--- config.mk ---
export PLATFORM = asap7
export DESIGN_NAME = seq_alu
export DESIGN_NICKNAME = d
export VERILOG_FILES = /design/src/rtl/seq_alu.sv
export SDC_FILE = /design/constraint.sdc
export NUM_CORES = 1
export LEC_CHECK = 0
export BUFFER_PORTS_ARGS = -buffer_cell BUFx4_ASAP7_75t_R
export CAP_MARGIN = 20
export CORE_MARGIN = 0.75
export CORE_UTILIZATION = 49
export CORNER = TC
export CTS_CLUSTER_SIZE = 30
export DETAILED_ROUTE_END_ITERATION = 10
export MAX_ROUTING_LAYER = M5
export PLACE_DENSITY = 0.72
export SETUP_SLACK_MARGIN = 15.0
export SKIP_LAST_GASP = 1
export SLEW_MARGIN = 25
export SYNTH_ARGS = -nofsm -noshare
export SYNTH_HDL_FRONTEND = slang
export SYNTH_SLANG_ARGS = --single-unit
--- constraint.sdc ---
# times in ps, capacitances in fF
create_clock -name clk -period 520 [get_ports clk]
set_input_delay 52 -clock clk [delete_from_list [all_inputs] [get_ports clk]]
set_output_delay 52 -clock clk [all_outputs]
set_load 3 [all_outputs]
--- src/rtl/seq_alu.sv ---
// seq_alu: sequential ALU with single-cycle ops, flags register and an optional shift-add multiplier.
// Define SEQ_ALU_MUL_EN to build the multiplier (opcode 8); without it opcode 8 decodes as illegal.
module seq_alu #(
  parameter int WIDTH = 8
) (
  input  logic             clk,
  input  logic             reset,
  input  logic             start,
  input  logic [3:0]       function_select_lines,
  input  logic [WIDTH-1:0] A,
  input  logic [WIDTH-1:0] B,
  output logic             ready,
  output logic             done,
  output logic [WIDTH-1:0] reg_out,
  output logic [WIDTH-1:0] prod_hi,
  output logic [3:0]       SREG
);

  localparam int SW = $clog2(WIDTH);

  localparam logic [3:0] OP_PASS = 4'd0;
  localparam logic [3:0] OP_ADD  = 4'd1;
  localparam logic [3:0] OP_SUB  = 4'd2;
  localparam logic [3:0] OP_AND  = 4'd3;
  localparam logic [3:0] OP_OR   = 4'd4;
  localparam logic [3:0] OP_XOR  = 4'd5;
  localparam logic [3:0] OP_SHL  = 4'd6;
  localparam logic [3:0] OP_SHR  = 4'd7;
  localparam logic [3:0] OP_ADC  = 4'd9;
  localparam logic [3:0] SREG_ILLEGAL = 4'b0010;

  logic             done_q, done_d;
  logic [WIDTH-1:0] reg_out_q, reg_out_d;
  logic [3:0]       sreg_q, sreg_d;
  logic             take_alu;

  // ---------------- single-cycle datapath ----------------
  logic [SW-1:0]    sh_amt;
  logic [WIDTH:0]   shl_w, shr_w, add_w, sub_w;
  logic             adc_cin, add_v, sub_v;
  logic [WIDTH-1:0] alu_res;
  logic             alu_c, alu_v, alu_legal;
  logic [3:0]       alu_sreg;

  assign sh_amt  = B[SW-1:0];
  // One extra bit on the far side of each shift captures the last bit shifted out.
  assign shl_w   = {1'b0, A} << sh_amt;
  assign shr_w   = {A, 1'b0} >> sh_amt;
  assign adc_cin = (function_select_lines == OP_ADC) & sreg_q[0];
  assign add_w   = {1'b0, A} + {1'b0, B} + {{WIDTH{1'b0}}, adc_cin};
  assign sub_w   = {1'b0, A} - {1'b0, B};
  assign add_v   = (A[WIDTH-1] == B[WIDTH-1]) && (add_w[WIDTH-1] != A[WIDTH-1]);
  assign sub_v   = (A[WIDTH-1] != B[WIDTH-1]) && (sub_w[WIDTH-1] != A[WIDTH-1]);

  always_comb begin
    alu_res   = '0;
    alu_c     = 1'b0;
    alu_v     = 1'b0;
    alu_legal = 1'b1;
    case (function_select_lines)
      OP_PASS: alu_res = A;
      OP_ADD, OP_ADC: begin
        alu_res = add_w[WIDTH-1:0];
        alu_c   = add_w[WIDTH];
        alu_v   = add_v;
      end
      OP_SUB: begin
        alu_res = sub_w[WIDTH-1:0];
        alu_c   = sub_w[WIDTH];
        alu_v   = sub_v;
      end
      OP_AND: alu_res = A & B;
      OP_OR:  alu_res = A | B;
      OP_XOR: alu_res = A ^ B;
      OP_SHL: begin
        alu_res = shl_w[WIDTH-1:0];
        alu_c   = shl_w[WIDTH];
      end
      OP_SHR: begin
        alu_res = shr_w[WIDTH:1];
        alu_c   = shr_w[0];
      end
      default: alu_legal = 1'b0;
    endcase
    alu_sreg = alu_legal ? {alu_v, alu_res[WIDTH-1], ~|alu_res, alu_c} : SREG_ILLEGAL;
  end

`ifdef SEQ_ALU_MUL_EN
  // ---------------- iterative multiplier ----------------
  localparam logic [3:0]    OP_MUL = 4'd8;
  localparam logic [SW-1:0] LAST   = SW'(WIDTH - 1);

  typedef enum logic {ST_IDLE, ST_MUL_BUSY} state_t;

  state_t             state_q, state_d;
  logic [WIDTH-1:0]   mcand_q, mcand_d;
  logic [2*WIDTH-1:0] prod_q, prod_d;
  logic [SW-1:0]      cnt_q, cnt_d;
  logic [WIDTH-1:0]   prod_hi_q, prod_hi_d;
  logic [WIDTH:0]     step_sum;
  logic [2*WIDTH-1:0] step_prod;

  // prod_q holds {partial sum, remaining multiplier bits}; the LSB selects the add.
  assign step_sum  = {1'b0, prod_q[2*WIDTH-1:WIDTH]} + (prod_q[0] ? {1'b0, mcand_q} : '0);
  assign step_prod = {step_sum, prod_q[WIDTH-1:1]};

  always_comb begin
    state_d   = state_q;
    mcand_d   = mcand_q;
    prod_d    = prod_q;
    cnt_d     = cnt_q;
    prod_hi_d = prod_hi_q;
    done_d    = 1'b0;
    reg_out_d = reg_out_q;
    sreg_d    = sreg_q;
    take_alu  = 1'b0;
    case (state_q)
      ST_IDLE: begin
        if (start) begin
          if (function_select_lines == OP_MUL) begin
            state_d = ST_MUL_BUSY;
            mcand_d = A;
            prod_d  = {{WIDTH{1'b0}}, B};
            cnt_d   = '0;
          end else begin
            take_alu = 1'b1;
          end
        end
      end
      ST_MUL_BUSY: begin
        prod_d = step_prod;
        cnt_d  = cnt_q + SW'(1);
        if (cnt_q == LAST) begin
          state_d   = ST_IDLE;
          done_d    = 1'b1;
          reg_out_d = step_prod[WIDTH-1:0];
          prod_hi_d = step_prod[2*WIDTH-1:WIDTH];
          sreg_d    = {1'b0, step_prod[WIDTH-1], ~|step_prod, |step_prod[2*WIDTH-1:WIDTH]};
        end
      end
      default: state_d = ST_IDLE;
    endcase
    if (take_alu) begin
      done_d    = 1'b1;
      reg_out_d = alu_res;
      prod_hi_d = '0;
      sreg_d    = alu_sreg;
    end
  end

  always_ff @(posedge clk or posedge reset) begin
    if (reset) begin
      state_q   <= ST_IDLE;
      mcand_q   <= '0;
      prod_q    <= '0;
      cnt_q     <= '0;
      prod_hi_q <= '0;
    end else begin
      state_q   <= state_d;
      mcand_q   <= mcand_d;
      prod_q    <= prod_d;
      cnt_q     <= cnt_d;
      prod_hi_q <= prod_hi_d;
    end
  end

  assign ready   = (state_q == ST_IDLE);
  assign prod_hi = prod_hi_q;
`else
  always_comb begin
    take_alu  = start;
    done_d    = 1'b0;
    reg_out_d = reg_out_q;
    sreg_d    = sreg_q;
    if (take_alu) begin
      done_d    = 1'b1;
      reg_out_d = alu_res;
      sreg_d    = alu_sreg;
    end
  end

  assign ready   = 1'b1;
  assign prod_hi = '0;
`endif

  always_ff @(posedge clk or posedge reset) begin
    if (reset) begin
      done_q    <= 1'b0;
      reg_out_q <= '0;
      sreg_q    <= '0;
    end else begin
      done_q    <= done_d;
      reg_out_q <= reg_out_d;
      sreg_q    <= sreg_d;
    end
  end

  assign done    = done_q;
  assign reg_out = reg_out_q;
  assign SREG    = sreg_q;

endmodule

==> results by group, run 1 <==
Run status
  – Status: finished clean

Timing
  – F_max: roughly 2.4 GHz
  – Fin crit share: roughly 80%
  – Fin Clk Skew: 1.949 ps
  – Final worst path period need: approximately 420 ps
  – Slew HR: between 70 and 80%
  – RSZ-0062 raised after global routing: no
  – Worst Tran Pin Value: 95.48 ps
  – Final setup TNS: 0 ps
  – # setup viols final: 0
  – Final Hold Fails: 0
  – Max-slew violations: 0

Power and ir drop
  – Leak: about 0.028 uW
  – Internal power: 72.65 uW
  – Flop pwr share: a little over a fifth
  – Clock Power Share: a little over a tenth
  – Switch Pwr: 52.10 uW
  – VDD IR max: about 0.81 mV
  – Sw Share: 41.75%
  – Pwr/cell area: between 3000 and 4000 nW/um^2
  – Comb power frac: between 60% and 70%

Clock network
  – Number of clock sinks: 12
  – Post-CTS Hold Fix Bufs: 0
  – Worst skew pair latency: between 30 and 40 ps
  – Post-CTS setup buffers: 0
  – Clock transition at path regs: between 15 and 20 ps
  – CTS resizes: 0
  – TritonCTS clock tree: built
  – CTS buffer count: 3
  – Worst-case clock buffer depth: 2
  – Root Driver: BUFx2
  – H-tree depth: 1

Synthesis
  – Synth top area cells: DFFASRHQNx1 (13%), OA211x2 (7.8%), AO21x1 (7.1%)
  – Dominant synthesized flop cell: DFFASRHQNx1
  – Share of the synthesized area in the top cell type: a little over an eighth
  – Cell with the most instances after synthesis: INVx1
  – Ys Warns: 1
  – Register area share after synthesis: 13.15%
  – Synth unique cells: 38
  – Post-synthesis async set-or-reset flop share: 100.0%
  – Cell accounting for the most synthesized area: DFFASRHQNx1
  – Mapped Cells: ~310
  – Post-Syn Area per Cell: around 0.11 um^2
  – Post-Syn Area: 34.60 um^2
  – Synthesis-stage register bit count: 12
  – Post-synth top cells: INVx1 (32), AO21x1 (28), BUFx2 (26)

Worst hold path
  – Hold EP: done
  – Worst hold stages: 1
  – Worst Hold Launch: start
  – Worst Hold Class: in -> reg

Setup path
  – Crit path max fanout: 18
  – Critical R2R Capture: SREG[1]
  – Kind of critical path: in -> reg
  – Crit end category: flop
  – Req. time, crit path: around 540 ps
  – Reg2reg setup slack: 115 ps
  – Worst r2r src: SREG[0]
  – CP Launch Type: input pin
  – Worst R2R Path Depth: 12
  – CP arrival: 439 ps

Layout
  – Diode count: 0
  – Share of post-route cells with drive strength above 1: between 40% and 50%
  – Synthesis-to-layout area growth: 10.33%
  – Layout fillers: ~400
  – Design Area, Final: around 38 um^2
  – Nets: ~370

Die
  – Chip height: approximately 9.9 um
  – Die Wd: 9.902 um
  – Core ar.: 67.80 um^2
  – # rows: 30
  – Starting density of the core: between 50% and 60%
  – # IOs: 45
  – Die area: around 98 um^2

Place
  – DP HPWL: around 640 um
  – RePlAce Congestion: 0.6249
  – Port Buffers: 35
  – Placed inst area: between 30 and 40 um^2

Drt
  – Highest Signal Layer: M5
  – DRT antenna net count: 0
  – M4 routed WL: around 95 um
  – Residual DRC: 0
  – M2 Wirelength: approximately 280 um
  – Initial DRC count: approximately 120
  – Drt pass-1 iters: 4
  – DR vias: 2992
  – Routed wl M3: about 390 um
  – Vias per cell: about 7.6
  – Wire per inst: between 1.5 and 2 um
  – Final WL: approximately 800 um

Global routing
  – Largest net degree at the start of global routing: 34
  – First-pass GRT wire length: between 1000 and 1500 um
  – Vias in the first global route: around 2600
  – Gr usage total: between 10 and 15%
  – Total grt overflow: 0

Run
  – Maxcap violations: 0
## cells by family after synthesis
logic type      synth area share [%]
compound gates                 35.65
simple gates                   24.44
buf+inv                        13.23
xor+xnor                       7.880
fa+ha+maj                      5.394
flops                          13.15
other cells                   0.2528
## worst max-delay path by stage
stage          endpoint                startpoint  cells past startpoint  slack [ps]
3_5_place_dp    SREG[1]  function_select_lines[2]                     14          60
5_1_grt         SREG[1]  function_select_lines[2]                     14          94
6_report        SREG[1]  function_select_lines[2]                     14         102
4_1_cts         SREG[1]  function_select_lines[2]                     14         105
3_3_place_gp    SREG[1]  function_select_lines[1]                     14          66
2_1_floorplan   SREG[1]  function_select_lines[2]                     15          68
## through the flow
stage | util (%) | worst slack (ps) | instances | total power, uW | hold WS [ps]
5_1_grt | 56.30 | 94.47 | 396 | 129.6 | 32.84
2_1_floorplan | - | 68.26 | 333 | 97.03 | 41.62
6_report | 56.30 | 102.0 | 396 | 124.8 | 33.99
3_5_place_dp | 55.98 | 60.41 | 393 | 111.3 | 57.50
3_3_place_gp | 55.98 | 66.40 | 393 | 110.9 | 57.51
4_1_cts | 56.30 | 105.3 | 396 | 124.9 | 33.70
## placed cells by master, fill, tap and decap left out
cell type,synthesis,final
AO22x1,4,4
AO222x2,1,1
OR4x1,15,15
OR3x1,16,16
FAx1,4,4
AOI22x1,4,4
XOR2x2,5,5
AND3x1,6,6
OA222x2,4,4
INVx5,2,2
AND2x2,8,8
OR2x2,6,6
TIELOx1,1,8
NAND2x1,24,24
INVx2,3,3
AO21x1,28,28
NOR2x1,7,7
AND4x1,5,5
MAJx2,8,8
BUFx4,0,35
BUFx2,26,3
XNOR2x2,12,12
OA21x2,22,22
NAND3x1,2,2
INVx1,32,32
AO221x1,4,4
OA22x2,5,5
AOI211x1,1,1
TIEHIx1,1,13
OA211x2,23,23
AO32x1,1,1
OAI21x1,1,1
AOI21x1,7,7
OA33x2,3,3
OR5x1,2,2
DFFASRHQNx1,12,12
## registers in the layout, indices dropped and copies added, names as in the netlist
signal   flops
done         1
SREG         3
reg_out      8
## power by group through the flow
| stage | clock [uW] | sequential [uW] | combinational, uW |
|---|---|---|---|
| 5_1_grt | 14.9 | 27.3 | 87.4 |
| 6_report | 13.8 | 27.2 | 83.9 |
| 4_1_cts | 14.1 | 27.2 | 83.6 |
| 2_1_floorplan | 0 | 27.6 | 69.5 |
| 3_3_place_gp | 0 | 27.7 | 83.2 |
| 3_5_place_dp | 0 | 27.8 | 83.5 |
## worst max-delay path: stages
cell     delay (ps)
BUFx4            31
INVx5            21
AND3x1           33
AND3x1           31
FAx1             19
INVx1            23
FAx1             30
MAJx2            39
AO21x1           22
XOR2x2           32
OA211x2          24
OA21x2           25
AND4x1           30
AO32x1           25
## area by class of cell
class	instances	area, um^2	area share (%)
clock buffer	3	0.2187	0.5730
inverter	37	1.779	4.660
multi-input combinational	228	25.38	66.50
sequential	12	4.549	11.92
tap	60	1.750	4.584
tie	21	0.9185	2.406
timing repair buffer	35	3.572	9.358
## per-layer routing
layer | global-route usage [%] | vias to the layer above
M3 | 21.25 | 257
M6 | - | 0
M5 | 2.161 | 0
M7 | - | -
M1 | - | 1140
M4 | 1.324 | 25
M2 | 22.57 | 1570
Power figures use the tool's default switching activity.
==> run 2: changes to the inputs <==
ABC_AREA = 1   (was unset)
PLACE_DENSITY = 0.74   (was 0.72)
clock period = 335 ps   (was 520 ps; I/O delays follow)
==> results by group, run 2 <==
Run status
  – Status: finished with violations
  – Failing checks: setup timing

Setup path
  – Critical R2R Capture: SREG[1]
  – Worst r2r src: SREG[0]
  – CP max-delay cell: DFFASRHQNx1
  – Req. time, crit path: 369 ps (-172 ps)
  – Slowest stage delay, CP: 62 ps (+23 ps)
  – Kind of critical path: reg -> reg
  – CP Launch Type: flop
  – Reg2reg setup slack: -19 ps (-133 ps)
  – CP arrival: 388 ps (-51 ps)
  – Worst path cell trace: INVx2 -> AND3x4 -> FAx1 -> INVx1 -> FAx1 -> OAI21x1 -> NOR2x1 -> NAND2x1 -> NOR2x1 -> NAND3x1 -> NOR3x1 -> NAND3x1 -> OAI21x1
  – Crit end category: flop
  – Worst R2R Path Depth: 13 (+1)
  – Crit path max fanout: 3 (-15)

Synthesis
  – Post-synthesis async set-or-reset flop share: 100.0% (unchanged)
  – Register area share after synthesis: 10.79% (-2.4 points)
  – Post-Syn Area per Cell: 0.1062 um^2 (-3.6%)
  – Cell accounting for the most synthesized area: NOR2x1
  – Ys Warns: 1 (unchanged)
  – Share of the synthesized area in the top cell type: 12.24% (-0.90 points)
  – Synth top area cells: NOR2x1 (12%), NAND2x1 (11%), DFFASRHQNx1 (11%)
  – Post-synth top cells: NOR2x1 (59), NAND2x1 (52), INVx1 (47)
  – Mapped Cells: 397 (+26%)
  – Dominant synthesized flop cell: DFFASRHQNx1
  – Synth unique cells: 40 (+5.3%)
  – Cell with the most instances after synthesis: NOR2x1
  – Synthesis-stage register bit count: 12 (unchanged)
  – Post-Syn Area: 42.15 um^2 (+22%)

Drt
  – DRT antenna net count: 0 (unchanged)
  – Wire per inst: 1.703 um (-15%)
  – Final WL: 901 um (+14%)
  – Vias per cell: 6.369 (-16%)
  – Initial DRC count: 40 (-67%)
  – Residual DRC: 0 (unchanged)
  – DR vias: 3369 (+13%)
  – Drt pass-1 iters: 3 (-1)

Clock network
  – Number of clock sinks: 12 (unchanged)
  – Worst skew pair latency: 41 ps (about the same)
  – Root Driver: BUFx2
  – TritonCTS clock tree: built
  – CTS buffer count: 3 (unchanged)
  – Clock transition at path regs: 21 ps (+2 ps)
  – Worst-case clock buffer depth: 2 (unchanged)
  – H-tree depth: 1 (unchanged)

Run
  – Maxcap violations: 0 (unchanged)

Place
  – Port Buffers: 35 (unchanged)
  – RePlAce Congestion: 0.6955 (+11%)
  – DP HPWL: 781.6 um (+22%)
  – Placed insts: 523 (+33%)

Die
  – Core ar.: 84.77 um^2 (+25%)
  – Die area: 116.1 um^2 (+18%)
  – Chip height: 10.77 um (+8.8%)
  – # rows: 34 (+13%)
  – # IOs: 45 (unchanged)
  – Die Wd: 10.77 um (+8.8%)
  – Starting density of the core: 49.73% (-1.3 points)

Timing
  – Max-slew violations: 0 (unchanged)
  – F_max: roughly 2.8 GHz
  – Slew HR: 69.35% (-0.81 points)
  – Fin crit share: 105.5%
  – Worst hold margin: 11.56 ps (-22.43 ps)
  – # setup viols final: 4 (+4)
  – RSZ-0062 raised after global routing: yes
  – Final worst path period need: between 300 and 400 ps
  – Setup WS post-layout: -18.50 ps (-120.5 ps)
  – Worst Tran Pin Value: 98.08 ps (+2.604 ps)
  – Fin Clk Skew: 3.020 ps (+1.071 ps)
  – Final Hold Fails: 0 (unchanged)

Power and ir drop
  – Total power: 216.3 uW (+73%)
  – Leak: 0.03788 uW (+36%)
  – VDD IR max: 1.673 mV (+110%)
  – Pwr/cell area: 4391 nW/um^2 (+34%)

Layout
  – Synthesis-to-layout area growth: 16.84%
  – Most frequent cells in the layout: NOR2x1 (57), NAND2x1 (52), INVx1 (45), BUFx4 (35), BUFx3 (34)
  – Non-Filler Instances: 529 (+34%)
  – Area of the multi-input gates: 31.92 um^2 (+26%)
  – Layout fillers: 507 (+26%)
  – Register area: 4.549 um^2 (unchanged)
  – Number of flip-flops in the largest register: 8 (unchanged)
  – Share of post-route cells with drive strength above 1: 31.45% (-10 points)
  – Layout Utilization: 58.10% (+1.8 points)
  – Nets: 490 (+34%)
  – Diode count: 0 (unchanged)
  – Most common cell after layout, fill and taps aside: NOR2x1

Worst hold path
  – Worst Hold Class: in -> reg
  – Hold EP: done
  – Worst Hold Launch: start
  – Worst hold stages: 1 (unchanged)

Global routing
  – Vias in the first global route: 3128 (+19%)
  – Gr usage total: 12.79% (-0.027 points)
  – Largest net degree at the start of global routing: 21 (-38%)
  – First-pass GRT wire length: 1442 um (+15%)
  – Total grt overflow: 0 (unchanged)
==> run 2: cell count changes after synthesis, moves of 15 or more <==
| cell | change |
|---|---|
| AOI21x1 | +22 |
| INVx1 | +15 |
| NAND2x1 | +28 |
| NOR2x1 | +52 |
| OA211x2 | -21 |
| OAI21x1 | +29 |
==> run 2: area by class of cell <==
type | instances | area share, %
multi-input combinational | 294 | 64.80
timing repair buffer | 70 | 13.59
sequential | 12 | 9.236
inverter | 61 | 6.039
tap | 68 | 4.026
tie | 21 | 1.865
clock buffer | 3 | 0.4441
==> run 2: critical path, delay by kind of cell (launching register included) <==
kind,cells,cell delay [ps]
and+or+nand+nor,7,132
adders and majority gates,2,87
DFF,1,62
buffers and inverters,2,34
AOI/OAI and AO/OA,2,30
==> run 2: routing by layer <==
layer | part of all wire, % | track usage, % | wire length, um | vias up
M7 | 0 | - | 0 | -
M6 | 0 | - | 0 | 0
M5 | 1.6 | 1.493 | 14 | 0
M4 | 9.1 | 0.6820 | 82 | 27
M3 | 53 | 22.28 | 480 | 187
M2 | 36 | 22.34 | 323 | 1801
M1 | - | - | - | 1354
==> run 2: worst max path at each step <==
| stage | from | end | slack, ps | depth (start not counted) |
|---|---|---|---|---|
| floorplan | function_select_lines[0] | SREG[1] | -49 | 17 |
| global placement | function_select_lines[0] | SREG[1] | -40 | 17 |
| detailed placement | function_select_lines[0] | SREG[1] | -47 | 17 |
| CTS | SREG[0] | SREG[1] | -17 | 14 |
| global route | SREG[0] | SREG[1] | -32 | 14 |
| finish | SREG[0] | SREG[1] | -19 | 13 |
==> run 2: kinds of logic after synthesis <==
group / Yosys count / synth area share [%]
compound gates: 104 / 27.60
flops: 12 / 10.79
fa+ha+maj: 5 / 2.248
buf+inv: 89 / 13.84
other cells: 2 / 0.2075
simple gates: 178 / 42.58
xor+xnor: 7 / 2.733
==> run 2: stage by stage <==
stage / worst slack [ps] / cell area [um^2] / setup TNS (ps)
2_1_floorplan: -49.19 / 43.27 / -181.4
3_3_place_gp: -40.15 / 48.58 / -171.2
3_5_place_dp: -47.01 / 48.58 / -216.5
4_1_cts: -17.03 / 49.11 / -43.57
5_1_grt: -32.22 / 49.25 / -95.94
6_report: -18.50 / 49.25 / -43.95
==> run 2: what timing repair did <==
action | CTS | global route
pin swaps | 8 | 9
hold buffers | 0 | 0
endpoints found under the setup margin | 9 | 9
setup buffers | 2 | 3
gates resized for setup | 2 | 1
==> run 2: where the power goes <==
| part | switching (uW) | internal (uW) |
|---|---|---|
| clock network | 12.9 | 9.25 |
| logic | 90.6 | 63.3 |
| registers | 2.15 | 38.0 |
==> run 3: changes to the inputs <==
SKIP_CTS_REPAIR_TIMING = 1   (was unset)
==> results by group, run 3 (same netlist as run 2, synthesis figures left out) <==
Setup path
  – Crit path max fanout: 3 (unchanged)
  – Slowest stage delay, CP: 63 ps (+2 ps)
  – CP Launch Type: flop
  – Reg2reg setup slack: -17 ps (about the same)
  – Critical R2R Capture: reg_out[6]
  – Crit end category: flop
  – Req. time, crit path: 358 ps (-12 ps)
  – Worst R2R Path Depth: 13 (unchanged)
  – Worst path cell trace: INVx2 -> AND3x1 -> FAx1 -> INVx1 -> FAx1 -> OR3x1 -> INVx1 -> OAI21x1 -> AOI21x1 -> OA21x2 -> NOR2x2 -> NOR2x1 -> AO21x1
  – CP max-delay cell: DFFASRHQNx1
  – Worst r2r src: SREG[0]
  – CP arrival: 375 ps (-13 ps)
  – Kind of critical path: reg -> reg

Worst hold path
  – Worst Hold Launch: start
  – Worst hold stages: 1 (unchanged)
  – Worst Hold Class: in -> reg
  – Hold EP: done

Layout
  – Synthesis-to-layout area growth: 16.84% (unchanged)
  – Number of flip-flops in the largest register: 8 (unchanged)
  – Most common cell after layout, fill and taps aside: NOR2x1
  – Most frequent cells in the layout: NOR2x1 (57), NAND2x1 (52), INVx1 (45), BUFx4 (35), BUFx3 (34)
  – Layout Utilization: 58.10% (unchanged)
  – Share of post-route cells with drive strength above 1: 31.45% (unchanged)
  – Diode count: 0 (unchanged)
  – Nets: 490 (unchanged)

Drt
  – Final WL: 899 um (-0.22%)
  – Drt pass-1 iters: 2 (-1)
  – Residual DRC: 0 (unchanged)
  – Vias per cell: 6.410 (+0.65%)
  – DRT antenna net count: 0 (unchanged)
  – DR vias: 3391 (+0.65%)
  – Wire per inst: 1.699 um (-0.22%)
  – Initial DRC count: 35 (-13%)

Timing
  – Final Hold Fails: 0 (unchanged)
  – Fin crit share: 105.1% (-0.41 points)
  – RSZ-0062 raised after global routing: yes
  – Max-slew violations: 0 (unchanged)
  – F_max: 2.840 GHz (+0.39%)
  – Setup WS post-layout: -17.14 ps (+1.361 ps)
  – Slew HR: 69.48% (+0.13 points)
  – Worst Tran Pin Value: 97.68 ps (-0.4053 ps)
  – Fin Clk Skew: 3.060 ps (+0.03980 ps)
  – # setup viols final: 3 (-1)
  – Final worst path period need: 352.1 ps (-1.361 ps)
  – Worst hold margin: 11.70 ps (+0.1390 ps)

Global routing
  – Gr usage total: 12.75% (-0.041 points)
  – GR Util M4: 0.6820% (unchanged)
  – First-pass GRT wire length: 1436 um (-0.42%)
  – Largest net degree at the start of global routing: 21 (unchanged)
  – Grt peak-use layer: M2
  – M3 usage: 22.14% (-0.14 points)
  – Grt M2 use: 22.34% (unchanged)
  – Total grt overflow: 0 (unchanged)
  – Vias in the first global route: 3111 (-0.54%)

Die
  – # IOs: 45 (unchanged)
  – Die area: 116.1 um^2 (unchanged)
  – Core ar.: 84.77 um^2 (unchanged)
  – Starting density of the core: 49.73% (unchanged)
  – Die Wd: 10.77 um (unchanged)
  – Chip height: 10.77 um (unchanged)
  – # rows: 34 (unchanged)

Power and ir drop
  – Pwr/cell area: 4390 nW/um^2 (about the same)
  – VDD IR max: 1.639 mV (-2.0%)
  – Leak: 0.03787 uW (about the same)

Place
  – DP HPWL: 781.6 um (unchanged)
  – RePlAce Congestion: 0.6955 (unchanged)
  – Setup slack at placement: -47.01 ps (unchanged)
  – Port Buffers: 35 (unchanged)

Clock network
  – Clock transition at path regs: 21 ps (about the same)
  – TritonCTS clock tree: built
  – CTS buffer count: 3 (unchanged)
  – Number of clock sinks: 12 (unchanged)
  – Worst skew pair latency: 40 ps (about the same)
  – H-tree depth: 1 (unchanged)
  – Root Driver: BUFx2
  – Worst-case clock buffer depth: 2 (unchanged)

Run
  – Maxcap violations: 0 (unchanged)

Run status
  – Status: finished with violations
  – Failing checks: setup timing
[run 3: cell counts in the layout (fill, tap and decap cells not counted)]
Identical to the previous run, type by type.
[run 3: cell type report]
class	instances	area (um^2)
clock buffers	3	0.2187
fillers	510	35.52
inverters	61	2.974
multi-input cells	294	31.92
flip-flops and latches	12	4.549
well taps	68	1.983
tie cells	21	0.9185
repair buffers	70	6.692
[run 3: worst max path at each step]
| stage | from | end | slack [ps] | depth (start not counted) |
|---|---|---|---|---|
| after global routing | SREG[0] | reg_out[6] | -30 | 13 |
| final | SREG[0] | reg_out[6] | -17 | 13 |
| after CTS | SREG[0] | reg_out[6] | -20 | 13 |
| after floorplan | function_select_lines[0] | SREG[1] | -49 | 17 |
| after detailed placement | function_select_lines[0] | SREG[1] | -47 | 17 |
| after global placement | function_select_lines[0] | SREG[1] | -40 | 17 |
[run 3: per-stage QoR]
stage | instances | area (um^2) | TNS, ps | power [uW]
detailed placement | 523 | 48.58 | -216.5 | 192.9
CTS | 526 | 48.80 | -39.57 | 214.7
finish | 529 | 49.25 | -47.42 | 216.2
global placement | 523 | 48.58 | -171.2 | 191.5
global route | 529 | 49.25 | -95.56 | 225.5
floorplan | 416 | 43.27 | -181.4 | 159.5
[run 3: routing by layer]
metal,vias up,wire (um)
M1,1355,-
M2,1803,328
M3,205,476
M4,28,79
M5,0,14
M6,0,0
M7,-,0
[run 3: power by group]
part	total (uW)	internal, uW	switching, uW
combinational	154	63.5	90.5
sequential	40.2	38.0	2.16
clock	21.9	9.24	12.7
total	216	111	105
[run 3: worst max-delay path: cells and delay by family, from the launching register on]
kind,cells,cell delay (ps)
AO/OA/AOI/OAI,4,69
adder cells (fa/ha/maj),2,54
buffers and inverters,3,50
flip-flops,1,63
AND/OR/NAND/NOR,4,96
